`src/rtl/pc_pkg.sv`:
```
`default_nettype none
// ============================================================================
// Module   : pc_pkg
// Brief    : Shared types and constants for the RV32I program counter unit.
// Revision : 1.0 - initial release
// ============================================================================
package pc_pkg;

  // Program counter control states
  typedef enum logic [1:0] {
    RUN  = 2'd0,
    TRAP = 2'd1,
    HALT = 2'd2
  } pc_state_t;

  // Branch condition codes, matching the comparator flag order (bit0 = EQ)
  localparam logic [2:0] BR_EQ  = 3'd0;
  localparam logic [2:0] BR_NE  = 3'd1;
  localparam logic [2:0] BR_LT  = 3'd2;
  localparam logic [2:0] BR_LTU = 3'd3;
  localparam logic [2:0] BR_GE  = 3'd4;
  localparam logic [2:0] BR_GEU = 3'd5;

  // Sequential increments for 16-bit and 32-bit instructions
  localparam int INC_16 = 2;
  localparam int INC_32 = 4;

endpackage
`default_nettype wire

```
`src/rtl/pc_target_calc.sv`:
```
`default_nettype none
// ============================================================================
// Module   : pc_target_calc
// Brief    : Combinational branch decision, target address and alignment
//            fault detection for the program counter unit.
// Revision : 1.0 - initial release
// ============================================================================
module pc_target_calc
  import pc_pkg::*;
#(
  parameter int dataW    = 32,
  parameter bit SupportC = 1'b1
) (
  input  logic             i_eq,
  input  logic             i_ne,
  input  logic             i_lt,
  input  logic             i_ltu,
  input  logic             i_ge,
  input  logic             i_geu,
  input  logic             i_testBranch,
  input  logic             i_alwaysBranch,
  input  logic             i_absoluteBranch,
  input  logic [2:0]       i_branchType,
  input  logic [dataW-1:0] i_branchAddr,
  input  logic [dataW-1:0] i_progAddr,
  output logic             o_taken,
  output logic [dataW-1:0] o_target,
  output logic             o_misaligned
);

  logic             w_cond;
  logic [dataW-1:0] w_rawTarget;

  // Select the comparator flag named by the branch code; codes 6 and 7 never take
  always_comb begin
    w_cond = 1'b0;
    case (i_branchType)
      BR_EQ:   w_cond = i_eq;
      BR_NE:   w_cond = i_ne;
      BR_LT:   w_cond = i_lt;
      BR_LTU:  w_cond = i_ltu;
      BR_GE:   w_cond = i_ge;
      BR_GEU:  w_cond = i_geu;
      default: w_cond = 1'b0;
    endcase
  end

  assign o_taken = (i_testBranch && w_cond) || i_alwaysBranch;

  // Relative targets wrap silently modulo 2^dataW; bit0 is always cleared
  assign w_rawTarget = i_absoluteBranch ? i_branchAddr : (i_progAddr + i_branchAddr);
  assign o_target    = {w_rawTarget[dataW-1:1], 1'b0};

  // Without compressed support every target must be word aligned
  assign o_misaligned = o_taken && !SupportC && w_rawTarget[1];

endmodule
`default_nettype wire

```
`src/rtl/pc_unit_r32ic.sv`:
```
`default_nettype none
// ============================================================================
// Module   : pc_unit_r32ic
// Brief    : RV32I program counter with optional compressed increments,
//            misaligned-target trapping, saved exception PC, trap return
//            and a run/trap/halt control state machine.
// Revision : 1.0 - initial release
// ============================================================================
module pc_unit_r32ic
  import pc_pkg::*;
#(
  parameter int               dataW       = 32,
  parameter logic [dataW-1:0] ResetVector = '0,
  parameter logic [dataW-1:0] TrapVector  = 'h100,
  parameter bit               SupportC    = 1'b1
) (
  input  logic             clock,
  input  logic             reset,
  input  logic             EQ,
  input  logic             NE,
  input  logic             LT,
  input  logic             LTU,
  input  logic             GE,
  input  logic             GEU,
  input  logic             TestBranch,
  input  logic             AlwaysBranch,
  input  logic             AbsoluteBranch,
  input  logic             IsCompressed,
  input  logic             InsCacheStall,
  input  logic             TrapReturn,
  input  logic [2:0]       BranchType,
  input  logic [dataW-1:0] BranchAddr,
  output logic [dataW-1:0] ProgAddr,
  output logic [dataW-1:0] LinkAddr,
  output logic [dataW-1:0] EpcAddr,
  output logic             TrapTaken,
  output logic             InTrap,
  output logic             Halted
);

  localparam logic [1:0] c_ST_RUN  = RUN;
  localparam logic [1:0] c_ST_TRAP = TRAP;
  localparam logic [1:0] c_ST_HALT = HALT;

  logic [dataW-1:0] r_progAddr;
  logic [dataW-1:0] r_epcAddr;
  logic             r_trapTaken;
  logic [1:0]       r_state;

  logic [dataW-1:0] w_inc;
  logic [dataW-1:0] w_target;
  logic             w_taken;
  logic             w_misaligned;

  pc_target_calc #(
    .dataW    (dataW),
    .SupportC (SupportC)
  ) u_targetCalc (
    .i_eq             (EQ),
    .i_ne             (NE),
    .i_lt             (LT),
    .i_ltu            (LTU),
    .i_ge             (GE),
    .i_geu            (GEU),
    .i_testBranch     (TestBranch),
    .i_alwaysBranch   (AlwaysBranch),
    .i_absoluteBranch (AbsoluteBranch),
    .i_branchType     (BranchType),
    .i_branchAddr     (BranchAddr),
    .i_progAddr       (r_progAddr),
    .o_taken          (w_taken),
    .o_target         (w_target),
    .o_misaligned     (w_misaligned)
  );

  // IsCompressed only matters when 16-bit instructions are supported
  assign w_inc    = (SupportC && IsCompressed) ? dataW'(INC_16) : dataW'(INC_32);
  assign LinkAddr = r_progAddr + w_inc;

  // PC, exception PC, fault pulse and control state update in priority order
  always_ff @(posedge clock) begin
    if (reset) begin
      r_progAddr  <= ResetVector;
      r_epcAddr   <= '0;
      r_trapTaken <= 1'b0;
      r_state     <= c_ST_RUN;
    end else if (InsCacheStall) begin
      r_trapTaken <= 1'b0;
    end else begin
      r_trapTaken <= 1'b0;
      case (r_state)
        c_ST_RUN: begin
          if (w_misaligned) begin
            r_epcAddr   <= r_progAddr;
            r_progAddr  <= TrapVector;
            r_trapTaken <= 1'b1;
            r_state     <= c_ST_TRAP;
          end else if (w_taken) begin
            r_progAddr <= w_target;
          end else begin
            r_progAddr <= LinkAddr;
          end
        end
        c_ST_TRAP: begin
          if (TrapReturn) begin
            r_progAddr <= r_epcAddr;
            r_state    <= c_ST_RUN;
          end else if (w_misaligned) begin
            r_state <= c_ST_HALT;
          end else if (w_taken) begin
            r_progAddr <= w_target;
          end else begin
            r_progAddr <= LinkAddr;
          end
        end
        default: begin
          // Halted: everything frozen until reset
        end
      endcase
    end
  end

  assign ProgAddr  = r_progAddr;
  assign EpcAddr   = r_epcAddr;
  assign TrapTaken = r_trapTaken;
  assign InTrap    = (r_state == c_ST_TRAP);
  assign Halted    = (r_state == c_ST_HALT);

endmodule
`default_nettype wire
```
`config.mk`:
```
export PLATFORM = ihp-sg13g2
export DESIGN_NAME = pc_unit_r32ic
export DESIGN_NICKNAME = d
export VERILOG_FILES = /design/src/rtl/pc_pkg.sv /design/src/rtl/pc_target_calc.sv /design/src/rtl/pc_unit_r32ic.sv
export SDC_FILE = /design/constraint.sdc
export NUM_CORES = 1
export LEC_CHECK = 0
export BUFFER_PORTS_ARGS = -buffer_cell sg13g2_buf_2
export CORE_ASPECT_RATIO = 0.6
export CORE_MARGIN = 25
export CORE_UTILIZATION = 50
export CTS_BUF_LIST = sg13g2_buf_8
export CTS_CLUSTER_DIAMETER = 200
export CTS_CLUSTER_SIZE = 8
export DETAILED_ROUTE_END_ITERATION = 10
export PLACE_DENSITY = 0.79
export SETUP_SLACK_MARGIN = 0.5
export SLEW_MARGIN = 5
export SYNTH_ARGS = -nofsm -noshare
export SYNTH_HDL_FRONTEND = slang
export SYNTH_SLANG_ARGS = --single-unit
```
`constraint.sdc`:
```
create_clock -name clock -period 2.8 [get_ports clock]
set_clock_uncertainty 0.1 [all_clocks]
set_input_delay 0 -clock clock [delete_from_list [all_inputs] [get_ports clock]]
set_output_delay 0 -clock clock [all_outputs]
set_load 0.05 [all_outputs]
```
==> impl_results.md, run 1 <==
* Layout cell share with drive strength beyond 1 at 19.7%
* Fin. max-slew vios at 0
* Die footprint at 0.0333 sq mm
* Simple-gate portion of the synthesized area at 30.1%
* Post-DP HPWL at 19.2 mm
* Max_cap viols at 0
* Vias per inst at 5.89
* Pins over their fanout limit at 0
* Routability cong. at 0.573
* Top cell type's share of synthesized area at 17.6%
* Worst-path clk slew at 0.03 ns
* Synth Cell Area at 0.00863 sq mm
* Final min period at 2.35 ns
* # fillers at 974
* Root buffer cell: buf_8
* Final hold vios at 0
* Grt total ovfl at 0
* #FFs+latches synth at 31
* Hold depth at 4
* Dpl cells at 880
* Number of flip-flops in the largest register at 31
* DRC errors left at 0
* CP Launch Type: flop
* Largest net degree at the start of global routing at 9
* Worst Path Arrival at 2.30 ns
* Clk Latency, worst-skew pair at 0.18 ns
* Power Density at 167 mW/mm^2
* IO Pins at 148
* Post-synth top flop: dfrbpq_1
* Num CTS Buffers at 9
* Setup-failing EPs final at 0
* Per-cell routed wire length at 25.4 um
* WP data required at 2.75 ns
* Final setup TNS at 0 ns
* P&R area growth vs syn at 21.9%
* Placeable Area at 0.0166 sq mm
* Clk buf depth at 2
* Peak supply drop at 3.71 mV
* Multi-input logic area at 0.00604 sq mm
* Sequential share of the synthesized area at 17.6%
* Yosys top cell by area: dfrbpq_1
* Library cells used by synthesis at 38
* Antenna violations before repair at 0
* Critical-path cell list: nand2_2, o21ai_1, buf_1, a21oi_2, a221oi_1, a21o_2, a22oi_1, buf_1, nand4_1, nand4_1, buf_4, or4_1, nand4_1, xor2_1, a221oi_1, nor2_1
* Crit-path slowest cell: a221oi_1
* Final Util at 63.4%
* Main combinational cell family by area after synthesis: simple AND/OR/NAND/NOR gates
* Diode count at 0
* RSZ-0062 raised after global routing: true
* WL final at 24.4 mm
* Drt initial violations at 457
* Syn Area/Cell at 11.4 sq um
* Slew headroom at 86.1%
* Register Area at 0.00154 sq mm
* TritonCTS clock tree: built
* Port bufs at 108
* XOR/XNOR Fraction of Synth Area at 13.8%
* Run status: completed
* Max Freq at 426 MHz
* Post-synthesis mux area share at 1.28%
* Hold slack at 0.0166 ns
* CP Max Fanout at 4
* Final period util at 83.9%
* Post-Synthesis Cells at 754
* R2R cell count at 16
* DIE WIDTH at 220 um
* Nets at 1005
* CTS Sinks at 31
* DRT Pass-1 Iters at 5
* Total track usage at 9.22%
* Via count at 5665
* Cell Rows at 26
* CP Capture Type: flop
* Antenna-violating nets left at 0
* Worst Tran Pin Value at 0.349 ns
* CTS H-tree depth at 3
* # Taps at 0
* Pleak at 424 nW
* First-pass GRT wire length at 36.0 mm
* Synth area leaders: dfrbpq_1 18%, xnor2_1 9.6%, o21ai_1 8.9%, a21oi_1 7.5%, nor2_1 7.2%
* Vias in the first global route at 5483
* Setup CP Type: flop to flop
* Post-route insts no fill at 961
* Top cell by count, worst path: nand4_1
* Yosys warnings at 1
* Hold crit path type: primary input to flop
* Starting Density at 52.0%
* Post-synthesis compound-gate area fraction at 23.3%
* Die Y at 152 um
* Slowest stage delay, CP at 0.24 ns
==> power by group <==
part | total (mW) | internal, mW | switching, mW
Clock | 0.412 | 0.243 | 0.168
Sequential | 0.670 | 0.642 | 0.0277
Combinational | 0.673 | 0.230 | 0.443
Total | 1.75 | 1.12 | 0.639
==> cell usage after synthesis, types with 17 or more instances <==
| cell | n |
|---|---|
| nor2_1 | 86 |
| o21ai_1 | 85 |
| buf_1 | 77 |
| a21oi_1 | 71 |
| nand2_1 | 60 |
| xnor2_1 | 57 |
| dfrbpq_1 | 31 |
| inv_1 | 25 |
| xor2_1 | 25 |
| nor3_1 | 23 |
| nor2b_1 | 21 |
| a22oi_1 | 20 |
| nand2b_1 | 18 |
| a221oi_1 | 17 |
| buf_2 | 17 |
==> metrics by stage <==
stage / total power, mW / cell area (sq um) / setup slack, ns
6_report: 1.75 / 10500 / 0.450
2_1_floorplan: 1.16 / 9140 / 0.479
4_1_cts: 1.71 / 10000 / 0.483
3_3_place_gp: 1.28 / 9520 / 0.375
3_5_place_dp: 1.29 / 9520 / 0.318
5_1_grt: 1.84 / 10500 / 0.313
==> critical path, delay by kind of cell (launching register included) <==
| family | cells | cell delay, ns |
|---|---|---|
| DFF | 1 | 0.19 |
| xor gates and xnor gates | 1 | 0.06 |
| and+or+nand+nor | 6 | 0.59 |
| AOI/OAI and AO/OA | 6 | 0.95 |
| buffers and inverters | 3 | 0.36 |
==> cell type report <==
cell class / count / share of cell area, %
multi-input cells: 584 / 57.4
repair buffers: 236 / 19.5
flip-flops and latches: 31 / 14.7
tie cells: 68 / 4.69
clock buffers: 9 / 2.02
inverters: 26 / 1.40
clock inverters: 7 / 0.362
==> kinds of logic after synthesis <==
family                    after synthesis
DFF                                    31
other                                   2
AOI/OAI and AO/OA                     203
buffers and inverters                 137
and+or+nand+nor                       294
muxes                                   5
xor gates and xnor gates               82
==> repair_timing <==
action	CTS	global route
resized for setup	11	32
hold endpoints to repair	3	0
setup buffers	14	47
endpoints found under the setup margin	10	19
pin swaps	10	41
hold buffers	4	0
==> cells in the final DEF, fill, tap and decap left out, types with 9 or more instances in the layout <==
master	n
a221oi_1	17
nand2_1	58
nand2b_1	18
nor2_1	80
a21oi_1	63
nor3_1	20
buf_8	13
nor2_2	9
buf_1	105
nor2b_1	21
inv_1	32
a21o_1	9
tielo	37
xor2_1	25
xnor2_1	57
o21ai_1	85
and2_1	12
dfrbpq_1	18
and3_1	10
nand4_1	10
a22oi_1	20
dfrbpq_2	13
nand3_1	12
buf_2	121
tiehi	31
==> worst paths after layout <==
kind / slack (ns) / from / endpoint
worst max register to register: 0.45 / ProgAddr[1] / ProgAddr[31]
worst max-delay path: 0.45 / ProgAddr[1] / ProgAddr[31]
worst min register to register: 0.24 / ProgAddr[2] / ProgAddr[2]
worst min-delay path: 0.02 / BranchAddr[31] / ProgAddr[31]
==> metal layers <==
layer | vias to the layer above | track usage, % | routed length, um
Metal4 | 5 | 0.0391 | 940
Metal1 | 2876 | - | -
Metal3 | 197 | 17.0 | 12000
Metal2 | 2587 | 20.1 | 11500
Metal5 | - | 0 | 20
(Power assumes the default switching activity.)
==> inputs of run 2 (changes only) <==
==> constraint.sdc (replaced) <==
create_clock -name clock -period 2.4 [get_ports clock]
set_clock_uncertainty 0.1 [all_clocks]
set_input_delay 0 -clock clock [delete_from_list [all_inputs] [get_ports clock]]
set_output_delay 0 -clock clock [all_outputs]
set_load 0.05 [all_outputs]
==> impl_results.md, run 2 (synthesized netlist as in run 1, its figures left out) <==
* # Taps at 0 (unchanged)
* WP data required at 2.36 ns (-0.39 ns)
* First-pass GRT wire length at 37.2 mm (+3.3%)
* Root buffer cell: buf_8
* Final period util at 96.2% (+12 points)
* Drt initial violations at 562 (+23%)
* Vias in the first global route at 5591 (+2.0%)
* Pleak at 398 nW (-6.0%)
* Pins over their fanout limit at 0 (unchanged)
* Min-delay src: BranchAddr[31]
* P_sw at 751 uW (+18%)
* Dpl cells at 894 (+1.6%)
* Port bufs at 108 (unchanged)
* CTS H-tree depth at 3 (unchanged)
* CP Max Fanout at 5 (+1)
* Metal4 wire length at 1.03 mm (+9.1%)
* IO Pins at 148 (unchanged)
* Hold depth at 4 (unchanged)
* Final instance area at 0.0112 sq mm (+6.5%)
* Cell-internal power at 1.34 mW (+20%)
* Max_cap viols at 0 (unchanged)
* Post-route insts no fill at 999 (+4.0%)
* DIE WIDTH at 220 um (unchanged)
* Num CTS Buffers at 9 (unchanged)
* Worst hold path endpoint: ProgAddr[31]
* Number of flip-flops in the largest register at 31 (unchanged)
* Combinational Power Share at 40.5% (+2.2 points)
* Clock network power share at 22.1% (-1.4 points)
* Final hold vios at 0 (unchanged)
* Largest net degree at the start of global routing at 9 (unchanged)
* Placeable Area at 0.0166 sq mm (unchanged)
* CP Launch Type: flop
* Wl on Metal2 at 12.2 mm (+6.4%)
* Area after DPL at 0.00967 sq mm (+1.6%)
* Starting Density at 52.0% (unchanged)
* Peak supply drop at 13.3 mV (+260%)
* Run status: completed
* Setup-failing EPs final at 0 (unchanged)
* TritonCTS clock tree: built
* Via count at 5798 (+2.3%)
* Slew headroom at 86.6% (+0.56 points)
* Diode count at 0 (unchanged)
* Per-cell routed wire length at 25.3 um (-0.38%)
* Routability cong. at 0.564 (-1.6%)
* Nets at 1046 (+4.1%)
* Slowest stage delay, CP at 0.21 ns (-0.03 ns)
* Setup CP Type: flop to flop
* Clk Latency, worst-skew pair at 0.18 ns (about the same)
* Max Freq at 433 MHz (+1.7%)
* Die Y at 152 um (unchanged)
* Post-DP HPWL at 19.1 mm (-0.14%)
* Worst R2R Start: ProgAddr[8]
* # fillers at 928 (-4.7%)
* Cell Rows at 26 (unchanged)
* WL final at 25.3 mm (+3.6%)
* Power Density at 186 mW/mm^2 (+12%)
* DR WL Metal3 at 12.0 mm (+0.51%)
* P&R area growth vs syn at 29.8%
* Antenna violations before repair at 0 (unchanged)
* Vias per inst at 5.80 (-1.5%)
* Critical path's top delay family: compound AO/OA/AOI/OAI gates
* Top cell by count, worst path: a221oi_1
* Hold crit path type: primary input to flop
* Final Util at 67.4% (+4.1 points)
* FF-to-FF setup slack at 0.09 ns (-0.36 ns)
* Fin. max-slew vios at 0 (unchanged)
* Final min period at 2.31 ns (-0.0402 ns)
* Critical-path cell list: a22oi_1, inv_1, a221oi_1, a221oi_1, buf_2, a21o_2, a22oi_1, nand2_2, a221oi_1, or4_1, nand4_1, xor2_1, a221oi_1, nor2_1
* Pwr Total at 2.09 mW (+19%)
* Worst Path Arrival at 2.27 ns (-0.03 ns)
* Worst-path clk slew at 0.03 ns (about the same)
* Worst Tran Pin Value at 0.335 ns (-0.0142 ns)
* Share of power burned in registers at 37.4% (-0.8 points)
* Total track usage at 9.55% (+0.33 points)
* Switching Fraction at 36.0% (-0.40 points)
* Die footprint at 0.0333 sq mm (unchanged)
* DRC errors left at 0 (unchanged)
* Grt total ovfl at 0 (unchanged)
* Commonest non-fill, non-tap cell in the layout: buf_1
* CP Capture Type: flop
* WP buf/inv at 2 (-1)
* Clk buf depth at 2 (unchanged)
* DRT Pass-1 Iters at 4 (-1)
* Hold slack at 0.00854 ns (-0.00810 ns)
* Layout cell share with drive strength beyond 1 at 24.0% (+4.4 points)
* CTS Sinks at 31 (unchanged)
* Capture point of the worst reg-to-reg path: ProgAddr[31]
* Crit-path slowest cell: dfrbpq_2
* R2R cell count at 14 (-2)
* Antenna-violating nets left at 0 (unchanged)
* Most frequent cells in the layout: 130 x buf_1, 120 x buf_2, 85 x o21ai_1
* RSZ-0062 raised after global routing: true
run 2: changes by cell type in the layout (fill, tap and decap cells not counted), sizes merged:
cell and delta:
inv -3, buf +41
run 2: layout make-up:
type | instances | area [sq um] | area share, %
tie | 68 | 494 | 4.41
clock inverter | 4 | 21.8 | 0.194
timing repair buffer | 277 | 2600 | 23.3
multi-input combinational | 584 | 6170 | 55.1
sequential | 31 | 1550 | 13.8
inverter | 26 | 154 | 1.38
clock buffer | 9 | 212 | 1.90
run 2: metal layers:
metal	GRT usage (%)	share of wire, %	vias up
Metal4	0	4.1	3
Metal2	22.0	48	2642
Metal3	16.7	48	194
Metal5	0	0.036	-
Metal1	-	-	2959
run 2: worst register-to-register path, stage delays in order (launching register included):
cell	delay (ns)
dfrbpq_2	0.21
a22oi_1	0.17
inv_1	0.08
a221oi_1	0.19
a221oi_1	0.08
buf_2	0.11
a21o_2	0.16
a22oi_1	0.17
nand2_2	0.10
a221oi_1	0.20
or4_1	0.13
nand4_1	0.16
xor2_1	0.14
a221oi_1	0.13
nor2_1	0.07
run 2: how the worst max path moves through the flow:
stage                start      endpoint  slack, ns  cells past startpoint
4_1_cts        ProgAddr[8]  ProgAddr[31]       0.23                     15
6_report       ProgAddr[8]  ProgAddr[31]       0.09                     14
5_1_grt        ProgAddr[1]  ProgAddr[31]      -0.01                     16
3_3_place_gp   ProgAddr[2]  ProgAddr[31]       0.08                     13
2_1_floorplan  ProgAddr[8]  ProgAddr[31]       0.08                     17
3_5_place_dp   ProgAddr[2]  ProgAddr[31]       0.02                     13
run 2: through the flow:
| stage | setup WS [ns] | TNS [ns] |
|---|---|---|
| floorplan | 0.0793 | 0 |
| global placement | 0.0813 | 0 |
| detailed placement | 0.0218 | 0 |
| CTS | 0.231 | 0 |
| global route | -0.0119 | -0.0266 |
| finish | 0.0902 | 0 |
run 2: power groups by stage:
stage               Sequential (mW)  Clock [mW]  Combinational (mW)
floorplan                     0.829           0               0.534
global placement              0.790           0               0.711
detailed placement            0.791           0               0.722
CTS                           0.780       0.468               0.774
global route                  0.784       0.494               0.912
finish                        0.780       0.461               0.846
run 2: what timing repair did:
| action | 4_1_cts | 5_1_grt |
|---|---|---|
| setup buffers | 51 | 37 |
| hold buffers | 4 | 0 |
| cloned | 0 | 0 |
| endpoints found under the setup margin | 34 | 44 |
| endpoints found under the hold margin | 3 | 0 |
| gates resized for setup | 43 | 73 |
| pin swaps | 54 | 68 |
==> inputs of run 3 (changes only) <==
--- a/config.mk
+++ b/config.mk
@@ -13,7 +13,7 @@
 export CTS_CLUSTER_DIAMETER = 200
 export CTS_CLUSTER_SIZE = 8
 export DETAILED_ROUTE_END_ITERATION = 10
-export PLACE_DENSITY = 0.79
+export PLACE_DENSITY = 0.8
 export SETUP_SLACK_MARGIN = 0.5
 export SLEW_MARGIN = 5
 export SYNTH_ARGS = -nofsm -noshare
==> impl_results.md, run 3 (synthesized netlist as in run 1, its figures left out) <==
* First-pass GRT wire length at 38.4 mm (+3.3%)
* Routability cong. at 0.557 (-1.3%)
* Antenna-violating nets left at 0 (unchanged)
* Layout cell share with drive strength beyond 1 at 24.4% (+0.37 points)
* Die footprint at 0.0333 sq mm (unchanged)
* Min-delay src: InsCacheStall
* Setup-failing EPs final at 0 (unchanged)
* Die Y at 152 um (unchanged)
* # Taps at 0 (unchanged)
* Clk buf depth at 2 (unchanged)
* Final hold vios at 0 (unchanged)
* Total track usage at 9.84% (+0.29 points)
* Critical path's top delay family: compound AO/OA/AOI/OAI gates
* Pleak at 387 nW (-2.9%)
* DRT Pass-1 Iters at 4 (unchanged)
* Run status: completed
* Cell Rows at 26 (unchanged)
* Largest net degree at the start of global routing at 9 (unchanged)
* Most frequent cells in the layout: 156 x buf_1, 119 x buf_2, 85 x o21ai_1
* CTS H-tree depth at 3 (unchanged)
* Worst Tran Pin Value at 0.301 ns (-0.0334 ns)
* Top cell by count, worst path: buf_1
* WP data required at 2.36 ns (about the same)
* P&R area growth vs syn at 34.8%
* Crit-path slowest cell: dfrbpq_2
* FF-to-FF setup slack at 0.11 ns (+0.02 ns)
* DIE WIDTH at 220 um (unchanged)
* Final setup TNS at 0 ns (unchanged)
* Diode count at 0 (unchanged)
* Drt initial violations at 590 (+5.0%)
* Worst R2R Start: ProgAddr[6]
* RSZ-0062 raised after global routing: true
* Post-DP HPWL at 18.9 mm (-1.2%)
* Worst Path Arrival at 2.25 ns (-0.02 ns)
* Placeable Area at 0.0166 sq mm (unchanged)
* Number of flip-flops in the largest register at 31 (unchanged)
* Setup CP Type: flop to flop
* Nets at 1081 (+3.3%)
* Vias per inst at 5.89 (+1.4%)
* Root buffer cell: buf_8
* Final period util at 95.6% (-0.68 points)
* CP Max Fanout at 5 (unchanged)
* TritonCTS clock tree: built
* Max Freq at 436 MHz (+0.71%)
* Via count at 6105 (+5.3%)
* WL final at 26.3 mm (+3.9%)
* CTS Sinks at 31 (unchanged)
* Hold crit path type: primary input to flop
* CP Capture Type: flop
* Antenna violations before repair at 0 (unchanged)
* Slowest stage delay, CP at 0.21 ns (about the same)
* Pins over their fanout limit at 0 (unchanged)
* Area after DPL at 0.00963 sq mm (-0.47%)
* # fillers at 859 (-7.4%)
* Commonest non-fill, non-tap cell in the layout: buf_1
* Port bufs at 108 (unchanged)
* Grt total ovfl at 0 (unchanged)
* Final min period at 2.29 ns (-0.0164 ns)
* Max_cap viols at 0 (unchanged)
* Starting Density at 52.0% (unchanged)
* Critical-path cell list: nand2_2, a21oi_2, nand3b_1, buf_1, buf_1, buf_1, buf_1, buf_1, buf_1, buf_1, buf_1, o21ai_1, buf_2, o21ai_1, a21oi_2, nor2_1, a221oi_1, a21oi_1, o21ai_1, a22oi_1, nor2_1
* Pwr Total at 2.12 mW (+1.8%)
* Fin. max-slew vios at 0 (unchanged)
* Final instance area at 0.0116 sq mm (+3.9%)
* Per-cell routed wire length at 25.3 um (+0.12%)
* IO Pins at 148 (unchanged)
* CP Launch Type: flop
* R2R cell count at 21 (+7)
* Clk Latency, worst-skew pair at 0.19 ns (about the same)
* Hold depth at 3 (-1)
* Worst hold path endpoint: ProgAddr[20]
* Num CTS Buffers at 9 (unchanged)
* WP buf/inv at 9 (+7)
* Capture point of the worst reg-to-reg path: ProgAddr[11]
* DRC errors left at 0 (unchanged)
* Worst-path clk slew at 0.03 ns (about the same)
* Peak supply drop at 3.70 mV (-72%)
* Slew headroom at 88.0% (+1.3 points)
* Vias in the first global route at 5897 (+5.5%)
* Power Density at 183 mW/mm^2 (-2.1%)
-- run 3: cell types whose count changed in the layout (fill, tap and decap cells not counted), moves of 5 or more --
cell	change
buf_1	+26
a21oi_1	+5
a21oi_2	-5
buf_8	+8
-- run 3: worst max path at each step --
stage                     cells after the start           end   startpoint
after global placement                       13  ProgAddr[31]  ProgAddr[2]
after CTS                                    16  ProgAddr[31]  ProgAddr[2]
after global routing                         22  ProgAddr[11]  ProgAddr[6]
after floorplan                              17  ProgAddr[31]  ProgAddr[8]
final                                        21  ProgAddr[11]  ProgAddr[6]
after detailed placement                     13  ProgAddr[31]  ProgAddr[2]
-- run 3: report_power, final --
group	internal (mW)	switching, mW	total [mW]
clock network	0.284	0.196	0.481
logic	0.316	0.543	0.859
registers	0.750	0.0338	0.784
total	1.35	0.774	2.12
-- run 3: cell type report --
type                       count  area, sq um  area share (%)
tie                           68          494            4.24
clock buffer                   9          212            1.82
multi-input combinational    584         6190            53.2
timing repair buffer         312         3000            25.8
clock inverter                 7         38.1           0.328
inverter                      26          154            1.33
sequential                    31         1550            13.3
-- run 3: metal layers --
layer	up-vias	wire [um]	track usage (%)
Metal2	2825	12400	22.3
Metal4	6	1290	0.182
Metal3	243	12500	17.3
Metal5	-	19	0
Metal1	3031	-	-
-- run 3: what timing repair did --
action | 4_1_cts | 5_1_grt
endpoints found under the setup margin | 38 | 50
pin swaps | 42 | 64
setup buffers | 84 | 44
gates resized for setup | 52 | 91
hold endpoints to repair | 8 | 0
hold buffers | 5 | 0
gates cloned | 0 | 0
-- run 3: worst min-delay path, cell delays in order --
cell and delay [ns]:
buf_2 0.11, o21ai_1 0.09, nor2b_1 0.07
-- run 3: through the flow --
stage / utilization, % / cells / worst slack, ns / hold WS [ns]
floorplan: - / 820 / 0.0793 / 0.0391
global placement: 58.0 / 888 / 0.118 / 0.104
detailed placement: 58.0 / 888 / 0.00384 / 0.112
CTS: 65.2 / 993 / 0.170 / 0.00721
global route: 70.1 / 1037 / -0.0699 / 0.0196
finish: 70.1 / 1037 / 0.107 / 0.0186
